`src/rtl/seg7_bcd_capture.sv`:
```
// Captures a multiplexed active-low 7-segment display scan and decodes it into
// four BCD digits, publishing only complete frames and flagging a stalled scan.
module seg7_bcd_capture #(
    parameter int unsigned STABLE_CYC = 4,
    parameter int unsigned TIMEOUT    = 1024
) (
    input  logic        clk,
    input  logic        rst,
    input  logic [6:0]  seg_n,
    input  logic [3:0]  dig_sel,
    output logic [15:0] bcd,
    output logic [3:0]  blank,
    output logic [3:0]  err,
    output logic        frame_valid,
    output logic        stale
);

    localparam logic [3:0]  STABLE_C  = 4'(STABLE_CYC);
    localparam logic [15:0] TIMEOUT_C = 16'(TIMEOUT);

    // Returns {err, blank, value[3:0]} for one active-low segment pattern.
    function automatic logic [5:0] decode_seg(input logic [6:0] pat);
        logic [5:0] res;
        case (pat)
            7'h40:   res = {2'b00, 4'd0};
            7'h79:   res = {2'b00, 4'd1};
            7'h24:   res = {2'b00, 4'd2};
            7'h30:   res = {2'b00, 4'd3};
            7'h19:   res = {2'b00, 4'd4};
            7'h12:   res = {2'b00, 4'd5};
            7'h03:   res = {2'b00, 4'd6};
            7'h78:   res = {2'b00, 4'd7};
            7'h00:   res = {2'b00, 4'd8};
            7'h10:   res = {2'b00, 4'd9};
            7'h7F:   res = {2'b01, 4'h0};
            default: res = {2'b10, 4'hF};
        endcase
        return res;
    endfunction

    function automatic logic is_onehot(input logic [3:0] s);
        return (s != 4'b0000) && ((s & (s - 4'd1)) == 4'b0000);
    endfunction

    function automatic logic [1:0] sel_index(input logic [3:0] s);
        logic [1:0] idx;
        case (s)
            4'b0001: idx = 2'd0;
            4'b0010: idx = 2'd1;
            4'b0100: idx = 2'd2;
            4'b1000: idx = 2'd3;
            default: idx = 2'd0;
        endcase
        return idx;
    endfunction

    logic [6:0]  seg_r;
    logic [3:0]  sel_r;
    logic [6:0]  prev_seg_r;
    logic [3:0]  prev_sel_r;
    logic [3:0]  run_cnt_r;
    logic [15:0] idle_r;
    logic [3:0]  mask_r;
    logic [15:0] shadow_val_r;
    logic [3:0]  shadow_blank_r;
    logic [3:0]  shadow_err_r;

    logic        onehot_s;
    logic        same_s;
    logic [3:0]  run_next_s;
    logic        capture_s;
    logic [5:0]  dec_s;
    logic [1:0]  idx_s;
    logic [15:0] val_next_s;
    logic [3:0]  blank_next_s;
    logic [3:0]  err_next_s;
    logic [3:0]  mask_or_s;
    logic        frame_done_s;
    logic        timeout_s;
    logic [15:0] idle_next_s;
    logic [3:0]  mask_next_s;

    // Input sampling stage plus the previous sample used for run detection.
    always_ff @(posedge clk or posedge rst) begin
        if (rst) begin
            seg_r      <= 7'h00;
            sel_r      <= 4'b0000;
            prev_seg_r <= 7'h00;
            prev_sel_r <= 4'b0000;
        end else begin
            seg_r      <= seg_n;
            sel_r      <= dig_sel;
            prev_seg_r <= seg_r;
            prev_sel_r <= sel_r;
        end
    end

    // Run tracking, capture decision, shadow update, frame mask and idle timer.
    always_comb begin
        onehot_s     = is_onehot(sel_r);
        same_s       = (sel_r == prev_sel_r) && (seg_r == prev_seg_r);
        run_next_s   = 4'd0;
        dec_s        = decode_seg(seg_r);
        idx_s        = sel_index(sel_r);
        val_next_s   = shadow_val_r;
        blank_next_s = shadow_blank_r;
        err_next_s   = shadow_err_r;
        idle_next_s  = idle_r;
        mask_next_s  = mask_r;

        if (!onehot_s) begin
            run_next_s = 4'd0;
        end else if (!same_s) begin
            run_next_s = 4'd1;
        end else if (run_cnt_r >= STABLE_C) begin
            run_next_s = STABLE_C;
        end else begin
            run_next_s = run_cnt_r + 4'd1;
        end

        // A capture fires only on the transition into saturation, never while held there.
        capture_s = onehot_s && (run_next_s == STABLE_C) && (run_cnt_r != STABLE_C);

        if (capture_s) begin
            val_next_s[{idx_s, 2'b00} +: 4] = dec_s[3:0];
            blank_next_s[idx_s]             = dec_s[4];
            err_next_s[idx_s]               = dec_s[5];
        end else begin
            val_next_s   = shadow_val_r;
            blank_next_s = shadow_blank_r;
            err_next_s   = shadow_err_r;
        end

        mask_or_s    = mask_r | sel_r;
        frame_done_s = capture_s && (mask_or_s == 4'hF);
        timeout_s    = !capture_s && (idle_r >= (TIMEOUT_C - 16'd1));

        if (capture_s) begin
            idle_next_s = 16'd0;
        end else if (timeout_s) begin
            idle_next_s = TIMEOUT_C;
        end else begin
            idle_next_s = idle_r + 16'd1;
        end

        if (frame_done_s) begin
            mask_next_s = 4'b0000;
        end else if (capture_s) begin
            mask_next_s = mask_or_s;
        end else if (timeout_s) begin
            mask_next_s = 4'b0000;
        end else begin
            mask_next_s = mask_r;
        end
    end

    // Capture state registers.
    always_ff @(posedge clk or posedge rst) begin
        if (rst) begin
            run_cnt_r      <= 4'd0;
            idle_r         <= 16'd0;
            mask_r         <= 4'b0000;
            shadow_val_r   <= 16'h0000;
            shadow_blank_r <= 4'b0000;
            shadow_err_r   <= 4'b0000;
        end else begin
            run_cnt_r      <= run_next_s;
            idle_r         <= idle_next_s;
            mask_r         <= mask_next_s;
            shadow_val_r   <= val_next_s;
            shadow_blank_r <= blank_next_s;
            shadow_err_r   <= err_next_s;
        end
    end

    // Published frame and status outputs.
    always_ff @(posedge clk or posedge rst) begin
        if (rst) begin
            bcd         <= 16'h0000;
            blank       <= 4'hF;
            err         <= 4'h0;
            frame_valid <= 1'b0;
            stale       <= 1'b0;
        end else begin
            frame_valid <= frame_done_s;
            if (frame_done_s) begin
                bcd   <= val_next_s;
                blank <= blank_next_s;
                err   <= err_next_s;
                stale <= 1'b0;
            end else if (timeout_s) begin
                stale <= 1'b1;
            end else begin
                stale <= stale;
            end
        end
    end

endmodule

```
`config.mk`:
```
export PLATFORM = asap7
export DESIGN_NAME = seg7_bcd_capture
export DESIGN_NICKNAME = d
export VERILOG_FILES = /design/src/rtl/seg7_bcd_capture.sv
export SDC_FILE = /design/constraint.sdc
export NUM_CORES = 1
export LEC_CHECK = 0
export BUFFER_PORTS_ARGS = -buffer_cell BUFx2_ASAP7_75t_R
export CORE_UTILIZATION = 55
export CORNER = BC
export DETAILED_ROUTE_END_ITERATION = 8
export PLACE_DENSITY_LB_ADDON = 0.15
export SLEW_MARGIN = 40
export SYNTH_ARGS = -nofsm -noshare
export SYNTH_HDL_FRONTEND = slang
export SYNTH_SLANG_ARGS = --single-unit
```
`constraint.sdc`:
```
# times in ps, capacitances in fF
create_clock -name clk -period 390 [get_ports clk]
set_input_delay 0 -clock clk [delete_from_list [all_inputs] [get_ports clk]]
set_output_delay 0 -clock clk [all_outputs]
set_load 10 [all_outputs]
```
Word level (Yosys, flattened, before mapping)
Cells that the tools add are included.
{"block": "totals", "register_bits": 96, "inputBits": 13, "out_inout_bits": 26}
{"block": "classes", "addsub": 4, "n_lt_le_gt_ge": 4, "eq_ne": 18, "n_shift": 2, "muxes": 20, "n_bitwise": 2, "reduce_logical": 13}
{"op": "6-bit one-hot mux with 11 select lines", "count": 1}
{"op": "16-bit 2-to-1 mux", "count": 3}
{"op": "4-bit 2-to-1 mux", "count": 8}
{"op": "7-bit equality test, second input constant", "count": 4}
{"op": "7-bit by 5-bit equality test with 1-bit output, second input constant", "count": 3}
{"op": "16-bit by 1-bit adder with 16-bit output, second input constant", "count": 1}
{"op": "16-bit bitwise mux", "count": 1}
{"op": "16-bit by 10-bit >= comparator with 1-bit output, second input constant", "count": 1}
{"op": "4-bit by 6-bit variable shift with 16-bit output, first input constant", "count": 1}
{"op": "4-bit by 6-bit variable part select with 16-bit output", "count": 1}
{"op": "7-bit by 6-bit equality test with 1-bit output, second input constant", "count": 2}
{"op": "4-bit bitwise mux", "count": 2}
{"op": "4-bit by 3-bit equality test with 1-bit output, second input constant", "count": 2}
{"op": "4-bit equality test, second input constant", "count": 2}
{"op": "7-bit by 2-bit equality test with 1-bit output, second input constant", "count": 1}
{"op": "7-bit equality test", "count": 1}
{"op": "1-bit logical AND", "count": 7}
{"op": "7-bit zero test", "count": 1}
{"op": "4-bit negator with 6-bit output", "count": 1}
{"op": "2-bit one-hot mux with 3 select lines", "count": 1}
{"op": "4-bit by 1-bit adder with 4-bit output, second input constant", "count": 1}
{"op": "4-bit bitwise AND", "count": 1}
{"op": "4-bit by 2-bit equality test with 1-bit output, second input constant", "count": 1}
{"op": "4-bit equality test", "count": 1}
{"op": "other kinds (13)", "count": 15}

Longest topological paths before layout
Gate-level depths: netlist of run 1.
{"block": "logic_depth", "depth_word": 13, "ltp_mapped": 9}

Worst setup path after synthesis of run 1
Ideal clock, no wire load.
{"block": "synth_path", "path_type": "reg-to-reg", "startpoint": "reg seg_r[1]", "endpoint": "reg bcd[12]", "setup_ps": 15.2, "arrival_time_ps": 242.2, "required_ps": 374.8, "slack_ps": 132.6, "stages_incl_launch_ff": 8, "path_buffers": 1, "path_cell_list": "DFFASRHQNx1 > BUFx4f > AND4x1 > AO33x2 > AOI211x1 > AOI211x1 > OA211x2 > AOI21x1"}
{"block": "synth_between", "elab_chain_len": 8}
{"item": "start: declaration", "line_no": "57", "text": "logic [6:0] seg_r;"}
{"item": "start signal: assignment", "line_no": "91", "text": "seg_r <= seg_n;"}
{"item": "parallel branches: the longest is 8 deep, another holds 4-bit by 6-bit variable part select with 16-bit output"}
{"item": "end signal: assignment", "line_no": "187", "text": "bcd <= val_next_s;"}
{"item": "end: declaration", "line_no": "11", "text": "output logic [15:0] bcd,"}
Parallel ways; which one is timed is not known.
A chain may end at the register's enable or synchronous reset.

Final worst setup path of run 1
{"block": "layout_path", "startpoint": "reg sel_r[2]", "endpoint": "reg shadow_val_r[15]"}
{"block": "layout_between", "elab_chain_len": 9}
{"item": "start: declaration", "line_no": "58", "text": "logic [3:0] sel_r;"}
{"item": "start signal: assignment", "line_no": "92", "text": "sel_r <= dig_sel;"}
{"item": "parallel branches: the longest is 8 deep, another holds 4-bit negator with 6-bit output"}
{"item": "16-bit 2-to-1 mux (*)", "line_no": "124", "text": "if (capture_s) begin"}
{"item": "net val_next_s[15]", "line_no": "74", "text": "logic [15:0] val_next_s;"}
{"item": "end signal: assignment", "line_no": "170", "text": "shadow_val_r <= val_next_s;"}
{"item": "end: declaration", "line_no": "64", "text": "logic [15:0] shadow_val_r;"}
Mark *: on every way through the listed nets, which the timed path passes.

==> key figures, run 1 <==
Outcome
  – Status: finished, final reports clean

Layout
  – Multi-input gate area: 27.9 um2
  – Commonest non-fill, non-tap cell in the layout: BUFx2
  – Fin nets: a little over 600
  – Core Util, Final: 68.2%
  – Ant diodes: 0
  – Final instance area: between 80 and 90 um2
  – Commonest cells after routing, fill and taps aside: BUFx2 (99), DFFASRHQNx1 (90), TIEHIx1 (90)
  – Area Growth Syn to Fin: 20.6%
  – FILL cells: just over 600
  – Sequential cell area: between 30 and 40 um2
  – Share of layout cells above drive strength 1: 33.8%

STA
  – Final Hold Fails: 0
  – Fmax: roughly 3100 MHz
  – Fin crit share: about 80%
  – Max Slew Vio Count: 0
  – Total Negative Setup Slacks: 0 ps
  – Clk_skew: 3.58 ps
  – Final setup fails: 0
  – RSZ-0062 raised after global routing: no
  – Slew @ Worst Pin: between 100 and 150 ps
  – Post-layout min period: around 320 ps
  – Rel. slew slack: slightly below 60%

CTS
  – # Post-CTS Setup Buffers: 0
  – CTS tree: built
  – Clock root buffer: BUFx4
  – Num CTS Buffers: 9
  – Clock Path Buffers: 2
  – Worst skew pair latency: around 49 ps
  – Clock sink count: 90
  – Clk slew on worst S/H paths: about 19 ps
  – Hold Buf Count CTS: 57
  – H-tree levels: 3
  – CTS resizes: 0

Power and ir drop
  – Static Leak: 39.7 nW
  – Sw power: 163 uW
  – Sw frac: approximately 30%
  – Internal: 382 uW
  – Worst IR drop on VDD: about 3.7 mV
  – Clk network pwr share: 45.0%
  – Tot Pwr: 545 uW
  – Gate power share: between 10 and 15%
  – Flop pwr share: 41.4%
  – PwrDens: just under 7000 nW/um2

Die
  – Initial core utilization: about 57%
  – Core area: approximately 120 um2
  – FP Rows: 40
  – Die ar.: roughly 170 um2
  – Num ports: 39
  – Die Wd: 13.0 um
  – Chip height: approximately 13 um

Critical path
  – Crit Path Max Fanout: 23
  – RR Endpoint: shadow_val_r[15]$_DFF_PP0_
  – Worst EP required: around 420 ps
  – Flop2flop setup slack: 72 ps
  – Crit. Startpoint: sel_r[2]$_DFF_PP0_
  – Worst Path Class, Setup: reg -> reg
  – Worst Reg-to-Reg Cells: 6
  – Worst EP arrival: roughly 350 ps
  – CP startpoint kind: flop
  – Worst reg2reg path startpoint: sel_r[2]$_DFF_PP0_
  – Setup crit end kind: flop

Logic synthesis
  – Synth Warn #: 1
  – Most area-consuming cells after synthesis: DFFASRHQNx1 (51%), AOI21x1 (4.5%), NAND2x1 (4.1%)
  – Top_reg_cell synth: DFFASRHQNx1
  – Ys async rst share: between 90% and 100%
  – Top-area cell type share of the netlist area: 51.0%
  – Seq/Total Area, Yosys: 51.0%
  – Cell area after synthesis: approximately 67 um2
  – Mapped Cells: ~430
  – Yosys top cell by area: DFFASRHQNx1
  – Post-Syn Area per Cell: 0.156 um2
  – Synthesized flop and latch total: 90
  – Post-synth cell types: 40

GRT
  – First-pass GRT wire length: 2.06 mm
  – Largest net degree at the start of global routing: 53
  – Overflow after GRT: 0
  – Total GRT Usage: 9.60%
  – Vias in the first global route: between 4k and 5k

Route
  – Drt pass-1 iters: 4
  – Drt drc: 0
  – Vias per inst: about 6.7
  – Post-DR wirelength/cell: around 1.9 um
  – Detailed Route WL: approximately 1.3 mm
  – Via count: approximately 4.6k
  – DR iter-0 viols: 208
  – Detail Route Antenna Nets: 0

Place
  – Gpl congestion: about 0.57
  – I/O Buffers: 38
  – Post-DP HPWL: 857 um
  – DP Area: about 74 um2

Worst hold path
  – Hold path cells: 6
  – Hold path start: seg_n[1]
  – Hold Path End: seg_r[1]$_DFF_PP0_
  – Worst min path class: in -> reg

Flow run
  – Max_cap viols: 0
## final cells by class
cell class / count / share of cell area, %
timing repair buffer: 104 / 10.1
tap: 80 / 2.89
sequential: 90 / 42.3
multi-input combinational: 257 / 34.6
inverter: 50 / 2.78
tie: 90 / 4.88
clock buffer: 15 / 2.53
## through the flow
step / hold slack [ps] / setup slack, ps / instances
6_report: 8.35 / 72.1 / 686
5_1_grt: 6.63 / 65.4 / 686
4_1_cts: 6.96 / 77.8 / 681
3_5_place_dp: 1.11 / 80.6 / 609
3_3_place_gp: 1.05 / 82.5 / 609
2_1_floorplan: -9.97 / 133 / 517
## cell usage after synthesis, types with 2 or more instances
library cell	number
AND3x1	16
AOI22x1	3
AND2x2	12
XNOR2x2	4
DFFASRHQNx1	90
NOR2x1	5
BUFx6f	3
AND5x1	2
XOR2x2	13
NOR3x1	4
OA211x2	17
AO32x1	8
OR2x2	8
BUFx4f	3
INVx1	47
AO21x1	13
AOI21x1	26
AND4x1	11
NAND2x1	31
OR4x1	6
BUFx2	19
OAI21x1	13
OA21x2	22
BUFx3	4
OA31x2	2
OR5x1	2
OR3x1	27
AOI211x1	3
INVx2	3
## cell families (layout without fill, tap and decap cells)
kind of cell / count (synthesis) / count (layout) / share of synthesized area (%)
other: 1 / 90 / 0.0653
flip-flops: 90 / 90 / 51.0
buffers and inverters: 80 / 169 / 7.28
AND/OR/NAND/NOR: 126 / 126 / 17.6
XOR/XNOR: 18 / 18 / 4.33
AO/OA/AOI/OAI: 113 / 113 / 19.8
## metal layers
| layer | vias up | track usage [%] | wire, um |
|---|---|---|---|
| M1 | 1722 | - | - |
| M4 | 35 | 2.03 | 126 |
| M6 | 0 | 0 | 0 |
| M3 | 279 | 20.2 | 669 |
| M2 | 2571 | 21.6 | 436 |
| M5 | 0 | 3.29 | 39 |
| M7 | - | 0 | 0 |
## state kept, by name, indices dropped and copies added, names as in the netlist, 7 cells and up
| name | flops |
|---|---|
| seg_r | 7 |
| idle_r | 11 |
| shadow_val_r | 16 |
| bcd | 16 |
| prev_seg_r | 7 |
## power groups by stage
| stage | clock network (mW) | registers [mW] | logic [mW] |
|---|---|---|---|
| after floorplan | 0 | 0.226 | 0.0605 |
| final | 0.245 | 0.226 | 0.0742 |
| after CTS | 0.245 | 0.226 | 0.0696 |
| after global placement | 0 | 0.232 | 0.0569 |
| after global routing | 0.256 | 0.226 | 0.0777 |
| after detailed placement | 0 | 0.232 | 0.0574 |
## critical path, stage by stage (launching register included)
cell	delay, ps
DFFASRHQNx1	74
INVx1	43
AND3x1	46
OAI21x1	11
OR4x1	73
OA21x2	37
AOI21x1	10
## how the worst max path moves through the flow
stage / endpoint / slack [ps]
6_report: shadow_val_r[15]$_DFF_PP0_ / 72
5_1_grt: shadow_val_r[15]$_DFF_PP0_ / 65
3_3_place_gp: shadow_blank_r[0]$_DFF_PP0_ / 82
4_1_cts: shadow_err_r[1]$_DFF_PP0_ / 78
2_1_floorplan: bcd[12]$_DFFE_PP0P_ / 133
3_5_place_dp: shadow_err_r[0]$_DFF_PP0_ / 81
(Power assumes the default switching activity.)
==> inputs of run 2 (changes only) <==
Settings changed: CORE_UTILIZATION 55 to 54.
Clock period 390 ps to 276 ps, I/O delays scaled along.
==> run 2 against run 1 <==
Net effect: combinational power rose by 47%; worst setup slack lost 55 ps; cell area up 1.0%; total power rose by 44%; die area grew 1.6%; clock power grew 47%; critical endpoint is now bcd[2]$_DFFE_PP0P_.
==> key figures, run 2 (same netlist as run 1, synthesis figures left out) <==
Route
  – Vias per inst: 6.59 (-1.9%)
  – Drt pass-1 iters: 4 (unchanged)
  – Detailed Route WL: 1.26 mm (-1.1%)
  – Drt drc: 0 (unchanged)
  – Post-DR wirelength/cell: 1.80 um (-3.1%)
  – Detail Route Antenna Nets: 0 (unchanged)
  – Via count: 4,613 (+0.13%)
  – DR iter-0 viols: 123 (-41%)

Layout
  – Area Growth Syn to Fin: 21.8%
  – Fin nets: 628 (+2.1%)
  – Ant diodes: 0 (unchanged)
  – Commonest non-fill, non-tap cell in the layout: BUFx2
  – FILL cells: 615 (-1.1%)
  – Commonest cells after routing, fill and taps aside: BUFx2 (97), DFFASRHQNx1 (90), TIEHIx1 (90)
  – Share of layout cells above drive strength 1: 35.3% (+1.5 points)
  – Leading registers by flop count: bcd x16, shadow_val_r x16, idle_r x11
  – Core Util, Final: 68.2% (about the same)

CTS
  – Clock Path Buffers: 2 (unchanged)
  – Clock root buffer: BUFx4
  – Hold Buf Count CTS: 59 (+3.5%)
  – CTS resizes: 0 (unchanged)
  – Worst skew pair latency: 49 ps (about the same)
  – CTS tree: built
  – Clk slew on worst S/H paths: 20 ps (about the same)
  – H-tree levels: 3 (unchanged)
  – # Post-CTS Setup Buffers: 0 (unchanged)
  – Num CTS Buffers: 9 (unchanged)
  – Clock sink count: 90 (unchanged)

Power and ir drop
  – Clk network pwr share: 45.9% (+0.9 points)
  – Sw frac: 30.3% (+0.37 points)
  – Gate power share: 13.9% (+0.3 points)
  – Worst IR drop on VDD: 5.94 mV (+60%)
  – Static Leak: 40.6 nW (+2.2%)
  – PwrDens: 9630 nW/um2 (+43%)
  – Sw power: 238 uW (+46%)
  – Internal: 547 uW (+43%)
  – Flop pwr share: 40.2% (-1.2 points)

Die
  – Die Wd: 13.1 um (+0.78%)
  – Core area: 120 um2 (+0.98%)
  – Die ar.: 172 um2 (+1.6%)
  – Chip height: 13.1 um (+0.78%)
  – Num ports: 39 (unchanged)
  – Initial core utilization: 56.0% (-0.55 points)
  – FP Rows: 40 (unchanged)

STA
  – Post-layout min period: 259 ps (-59.0 ps)
  – Clk_skew: 3.14 ps (-0.440 ps)
  – Rel. slew slack: 57.6% (-1.2 points)
  – WHS: 7.06 ps (-1.29 ps)
  – Post-route setup slack: 17.0 ps (-55.0 ps)
  – Slew @ Worst Pin: 136 ps (+3.95 ps)
  – Fin crit share: 93.8% (+12 points)
  – Total Negative Setup Slacks: 0 ps (unchanged)
  – Final setup fails: 0 (unchanged)
  – Fmax: 3860 MHz (+23%)
  – Final Hold Fails: 0 (unchanged)
  – RSZ-0062 raised after global routing: no
  – Max Slew Vio Count: 0 (unchanged)

Place
  – Gpl congestion: 0.554 (-2.8%)
  – I/O Buffers: 38 (unchanged)
  – Post-DP HPWL: 887 um (+3.5%)
  – Placement Setup Slack: 21.8 ps (-58.8 ps)

Critical path
  – Worst EP arrival: 294 ps (-58 ps)
  – Worst Path Class, Setup: reg -> reg
  – Crit Path Max Fanout: 25 (+8.7%)
  – Setup crit end kind: flop
  – Worst EP required: 311 ps (-113 ps)
  – CP startpoint kind: flop

Worst hold path
  – Worst min path class: in -> reg

GRT
  – Vias in the first global route: 4,293 (+0.16%)
  – Total GRT Usage: 9.24% (-0.36 points)
  – Largest net degree at the start of global routing: 37 (-30%)
  – Overflow after GRT: 0 (unchanged)
  – First-pass GRT wire length: 2.09 mm (+1.7%)

Outcome
  – Status: finished, final reports clean

Flow run
  – Max_cap viols: 0 (unchanged)
## run 2: changes by cell type in the layout (fill, tap and decap cells not counted), sizes merged
cell,change
INV,+2
BUF,+12
## run 2: path summary, 6_finish.rpt
kind	from	end	slack (ps)	depth (start not counted)
max in group asynchronous	rst	bcd[8]$_DFFE_PP0P_	184	6
min	dig_sel[3]	sel_r[3]$_DFF_PP0_	7	6
min in group asynchronous	rst	mask_r[0]$_DFFE_PP0P_	8	5
max	seg_r[2]$_DFF_PP0_	bcd[2]$_DFFE_PP0P_	17	7
min reg2reg	shadow_err_r[3]$_DFF_PP0_	shadow_err_r[3]$_DFF_PP0_	38	1
max reg2reg	seg_r[2]$_DFF_PP0_	bcd[2]$_DFFE_PP0P_	17	7
## run 2: worst max-delay path, stage by stage (launching register included)
cell,delay (ps)
DFFASRHQNx1,70
XOR2x2,32
OR4x1,34
NOR3x1,13
AND5x1,29
BUFx3,26
OA211x2,23
AO21x1,12
## run 2: layout make-up
cell class	count	area, um2	area share (%)
Timing Repair Buffer	117	8.82	10.8
Inverter	50	2.25	2.75
Tie cell	90	3.94	4.83
Tap cell	80	2.33	2.86
Sequential cell	90	34.1	41.8
Clock buffer	14	2.03	2.49
Multi-Input combinational cell	257	27.9	34.2
Clock inverter	2	0.146	0.179
## run 2: routing by layer
metal	vias up	GRT usage, %	routed length (um)
M1	1749	-	-
M2	2584	20.6	468
M3	237	19.1	653
M4	43	1.99	92
M5	0	3.54	42
M6	0	0	0
M7	-	0	0
## run 2: through the flow
step                area [um2]  power (mW)  instances
finish                    81.5       0.785        700
global route              81.5       0.809        700
CTS                       81.5       0.787        700
detailed placement        75.1       0.414        625
global placement          75.1       0.414        625
floorplan                 70.8       0.404        517
## run 2: power groups by stage
stage	sequential, mW	combinational [mW]	clock [mW]
after floorplan	0.319	0.0854	0
after global placement	0.325	0.0889	0
after detailed placement	0.325	0.0895	0
after CTS	0.316	0.107	0.364
after global routing	0.316	0.115	0.379
final	0.316	0.109	0.361
==> inputs of run 3 (changes only) <==
Settings changed: ABC_AREA set to 1, CORE_UTILIZATION 54 to 55.
==> run 3 against run 2 <==
Net effect: die area grew 3.7%; critical endpoint is now err[2]$_DFFE_PP0P_; sequential share of layout area shrank 2.0 points; largest cell class unchanged; critical path type unchanged; worst setup slack lost 5.5 ps; global-route usage shrank 0.38 points; first-iteration DRC count shrank 39%; clock power shrank 22%; highest routed layer unchanged; final cell count grew 7.3%; combinational power is essentially flat.
==> key figures, run 3 <==
Outcome
  – Status: finished, final reports clean

Logic synthesis
  – Most numerous cell in the Yosys netlist: DFFASRHQNx1
  – Top_reg_cell synth: DFFASRHQNx1
  – Mapped Cells: 469 (+9.6%)
  – Top-area cell type share of the netlist area: 47.9% (-3.0 points)
  – Synthesized flop and latch total: 90 (unchanged)
  – Ys async rst share: 100% (unchanged)
  – Post-synth cell types: 38 (-5.0%)
  – Synth Warn #: 1 (unchanged)
  – Most area-consuming cells after synthesis: DFFASRHQNx1 (48%), NAND2x1 (11%), OAI21x1 (8.0%)
  – Yosys top cell by area: DFFASRHQNx1
  – Cell area after synthesis: 71.2 um2 (+6.3%)
  – Seq/Total Area, Yosys: 47.9% (-3.0 points)
  – Top post-synthesis cells by count: DFFASRHQNx1 (90), NAND2x1 (86), INVx1 (79), OAI21x1 (49), NOR2x1 (23)
  – Post-Syn Area per Cell: 0.152 um2 (-3.0%)

Critical path
  – Worst Path Class, Setup: reg -> reg
  – Flop2flop setup slack: 12 ps (-6 ps)
  – Setup crit end kind: flop
  – CP startpoint kind: flop
  – Worst reg2reg path startpoint: sel_r[3]$_DFF_PP0_
  – RR Endpoint: err[2]$_DFFE_PP0P_
  – Worst EP arrival: 300 ps (+6 ps)
  – Crit-path cells: NAND2x2 > INVx2 > NAND2x2 > NAND2x1 > AO21x2 > INVx1 > NAND2x2 > BUFx6f > OAI21x1 > NAND2x1 > OAI21x1
  – Worst path max stage delay: 72 ps (+2 ps)
  – Most frequent CP cell: NAND2x2
  – Worst Reg-to-Reg Cells: 11 (+4)
  – Worst EP required: 311 ps (about the same)
  – Crit Path Max Fanout: 22 (-12%)
  – Slowest cell on crit path: DFFASRHQNx1

Die
  – Die ar.: 179 um2 (+3.7%)
  – Core area: 126 um2 (+5.0%)
  – Initial core utilization: 56.7% (+0.70 points)
  – FP Rows: 41 (+2.5%)
  – Chip height: 13.4 um (+1.8%)
  – Die Wd: 13.4 um (+1.8%)
  – Num ports: 39 (unchanged)

STA
  – WHS: 4.81 ps (-2.25 ps)
  – Max Slew Vio Count: 0 (unchanged)
  – Fin crit share: 95.8% (+2.0 points)
  – Final Hold Fails: 0 (unchanged)
  – Rel. slew slack: 53.3% (-4.3 points)
  – RSZ-0062 raised after global routing: no
  – Final setup fails: 0 (unchanged)
  – Slew @ Worst Pin: 149 ps (+13.8 ps)
  – Fmax: 3780 MHz (-2.1%)
  – Post-layout min period: 264 ps (+5.54 ps)
  – Clk_skew: 3.95 ps (+0.816 ps)
  – Total Negative Setup Slacks: 0 ps (unchanged)

Route
  – Drt pass-1 iters: 2 (-2)
  – Via count: 4,504 (-2.4%)
  – Detailed Route WL: 1.19 mm (-5.0%)
  – WL M2: 454 um (-3.0%)
  – Detail Route Antenna Nets: 0 (unchanged)
  – Routed wl M3: 624 um (-4.4%)
  – Drt drc: 0 (unchanged)
  – Post-DR wirelength/cell: 1.59 um (-11%)
  – Vias per inst: 6.00 (-9.0%)
  – M4 Wirelength: 92 um (unchanged)
  – DR iter-0 viols: 75 (-39%)

Place
  – DP Area: 79.9 um2 (+6.4%)
  – Post-DP HPWL: 859 um (-3.2%)
  – I/O Buffers: 38 (unchanged)
  – Gpl congestion: 0.552 (-0.40%)

Power and ir drop
  – Worst IR drop on VDD: 3.57 mV (-40%)
  – Static Leak: 42.4 nW (+4.3%)
  – PwrDens: 8240 nW/um2 (-14%)

CTS
  – Worst skew pair latency: 51 ps (+2 ps)
  – Clk slew on worst S/H paths: 20 ps (about the same)
  – Num CTS Buffers: 9 (unchanged)
  – Clock sink count: 90 (unchanged)
  – Clock Path Buffers: 2 (unchanged)
  – CTS resizes: 0 (unchanged)
  – H-tree levels: 3 (unchanged)
  – CTS tree: built
  – Clock root buffer: BUFx4

Layout
  – Share of layout cells above drive strength 1: 26.6% (-8.7 points)
  – Area Growth Syn to Fin: 20.3%
  – Core Util, Final: 68.2% (about the same)
  – Leading registers by flop count: bcd x16, shadow_val_r x16, idle_r x11
  – FILL cells: 678 (+10%)
  – Ant diodes: 0 (unchanged)
  – Final instance area: 85.6 um2 (+5.0%)
  – Commonest non-fill, non-tap cell in the layout: BUFx2
  – Fin nets: 677 (+7.8%)
  – Commonest cells after routing, fill and taps aside: BUFx2 (95), DFFASRHQNx1 (90), TIEHIx1 (90)

GRT
  – First-pass GRT wire length: 2.05 mm (-2.0%)
  – Vias in the first global route: 4,470 (+4.1%)
  – Total GRT Usage: 8.86% (-0.38 points)
  – Overflow after GRT: 0 (unchanged)
  – Largest net degree at the start of global routing: 45 (+22%)

Worst hold path
  – Worst min path class: in -> async

Flow run
  – Max_cap viols: 0 (unchanged)
## run 3: changes by cell type after synthesis, moves of 16 or more
cell and delta:
OA211x2 -17, INVx1 +32, OA21x2 -19, NAND3x1 +21, OAI21x1 +36, OR3x1 -26, NAND2x1 +55, NOR2x1 +18
BUFx2 -16
## run 3: routing by layer
| layer | vias up | share of wire, % | global-route usage, % |
|---|---|---|---|
| M1 | 1726 | - | - |
| M2 | 2557 | 38 | 20.0 |
| M3 | 192 | 52 | 18.3 |
| M4 | 29 | 7.7 | 3.28 |
| M5 | 0 | 1.8 | 1.96 |
| M6 | 0 | 0 | 0 |
| M7 | - | 0 | 0 |
## run 3: area by class of cell
cell class	instances	area, um2	share of cell area, %
Sequential cell	90	34.1	39.8
Tie cell	90	3.94	4.60
Clock buffer	10	1.09	1.28
Multi-Input combinational cell	275	31.0	36.2
Timing Repair Buffer	112	8.65	10.1
Inverter	86	3.95	4.61
Tap cell	82	2.39	2.79
Clock inverter	6	0.496	0.579
## run 3: cells by family (layout without fill, tap and decap cells)
family | Yosys count | after routing | synth area share, %
AOI/OAI and AO/OA | 79 | 79 | 13.0
and+or+nand+nor | 180 | 180 | 26.8
xor gates and xnor gates | 16 | 16 | 3.73
buffers and inverters | 103 | 214 | 8.42
other | 1 | 90 | 0.0615
DFF | 90 | 90 | 47.9
## run 3: critical path: cells and delay by family (launching register included)
| kind | cells | cell delay, ps |
|---|---|---|
| DFF | 1 | 72 |
| and+or+nand+nor | 5 | 66 |
| AOI/OAI and AO/OA | 3 | 55 |
| buffers and inverters | 3 | 45 |
## run 3: worst max path at each step
stage / start / endpoint / slack, ps / cells past startpoint
floorplan: rst / blank[0]$_DFFE_PP1P_ / 37 / 1
global placement: sel_r[3]$_DFF_PP0_ / blank[2]$_DFFE_PP1P_ / 21 / 11
detailed placement: sel_r[3]$_DFF_PP0_ / blank[2]$_DFFE_PP1P_ / 19 / 11
CTS: sel_r[3]$_DFF_PP0_ / err[2]$_DFFE_PP0P_ / 15 / 11
global route: sel_r[3]$_DFF_PP0_ / err[2]$_DFFE_PP0P_ / 4 / 11
finish: sel_r[3]$_DFF_PP0_ / err[2]$_DFFE_PP0P_ / 12 / 11
## run 3: through the flow
stage	setup WS (ps)	total power [mW]	std cells
finish	11.5	0.706	751
global route	4.22	0.732	751
CTS	15.1	0.709	751
detailed placement	19.4	0.414	678
global placement	21.3	0.413	678
floorplan	36.8	0.403	558
## run 3: timing repair
item / in CTS / in global routing
setup buffers: 0 / 0
hold endpoints to repair: 48 / 0
hold buffers: 57 / 0
## run 3: power breakdown
group | internal, mW | switching (mW)
clock | 0.108 | 0.176
sequential | 0.305 | 0.0101
combinational | 0.0428 | 0.0644
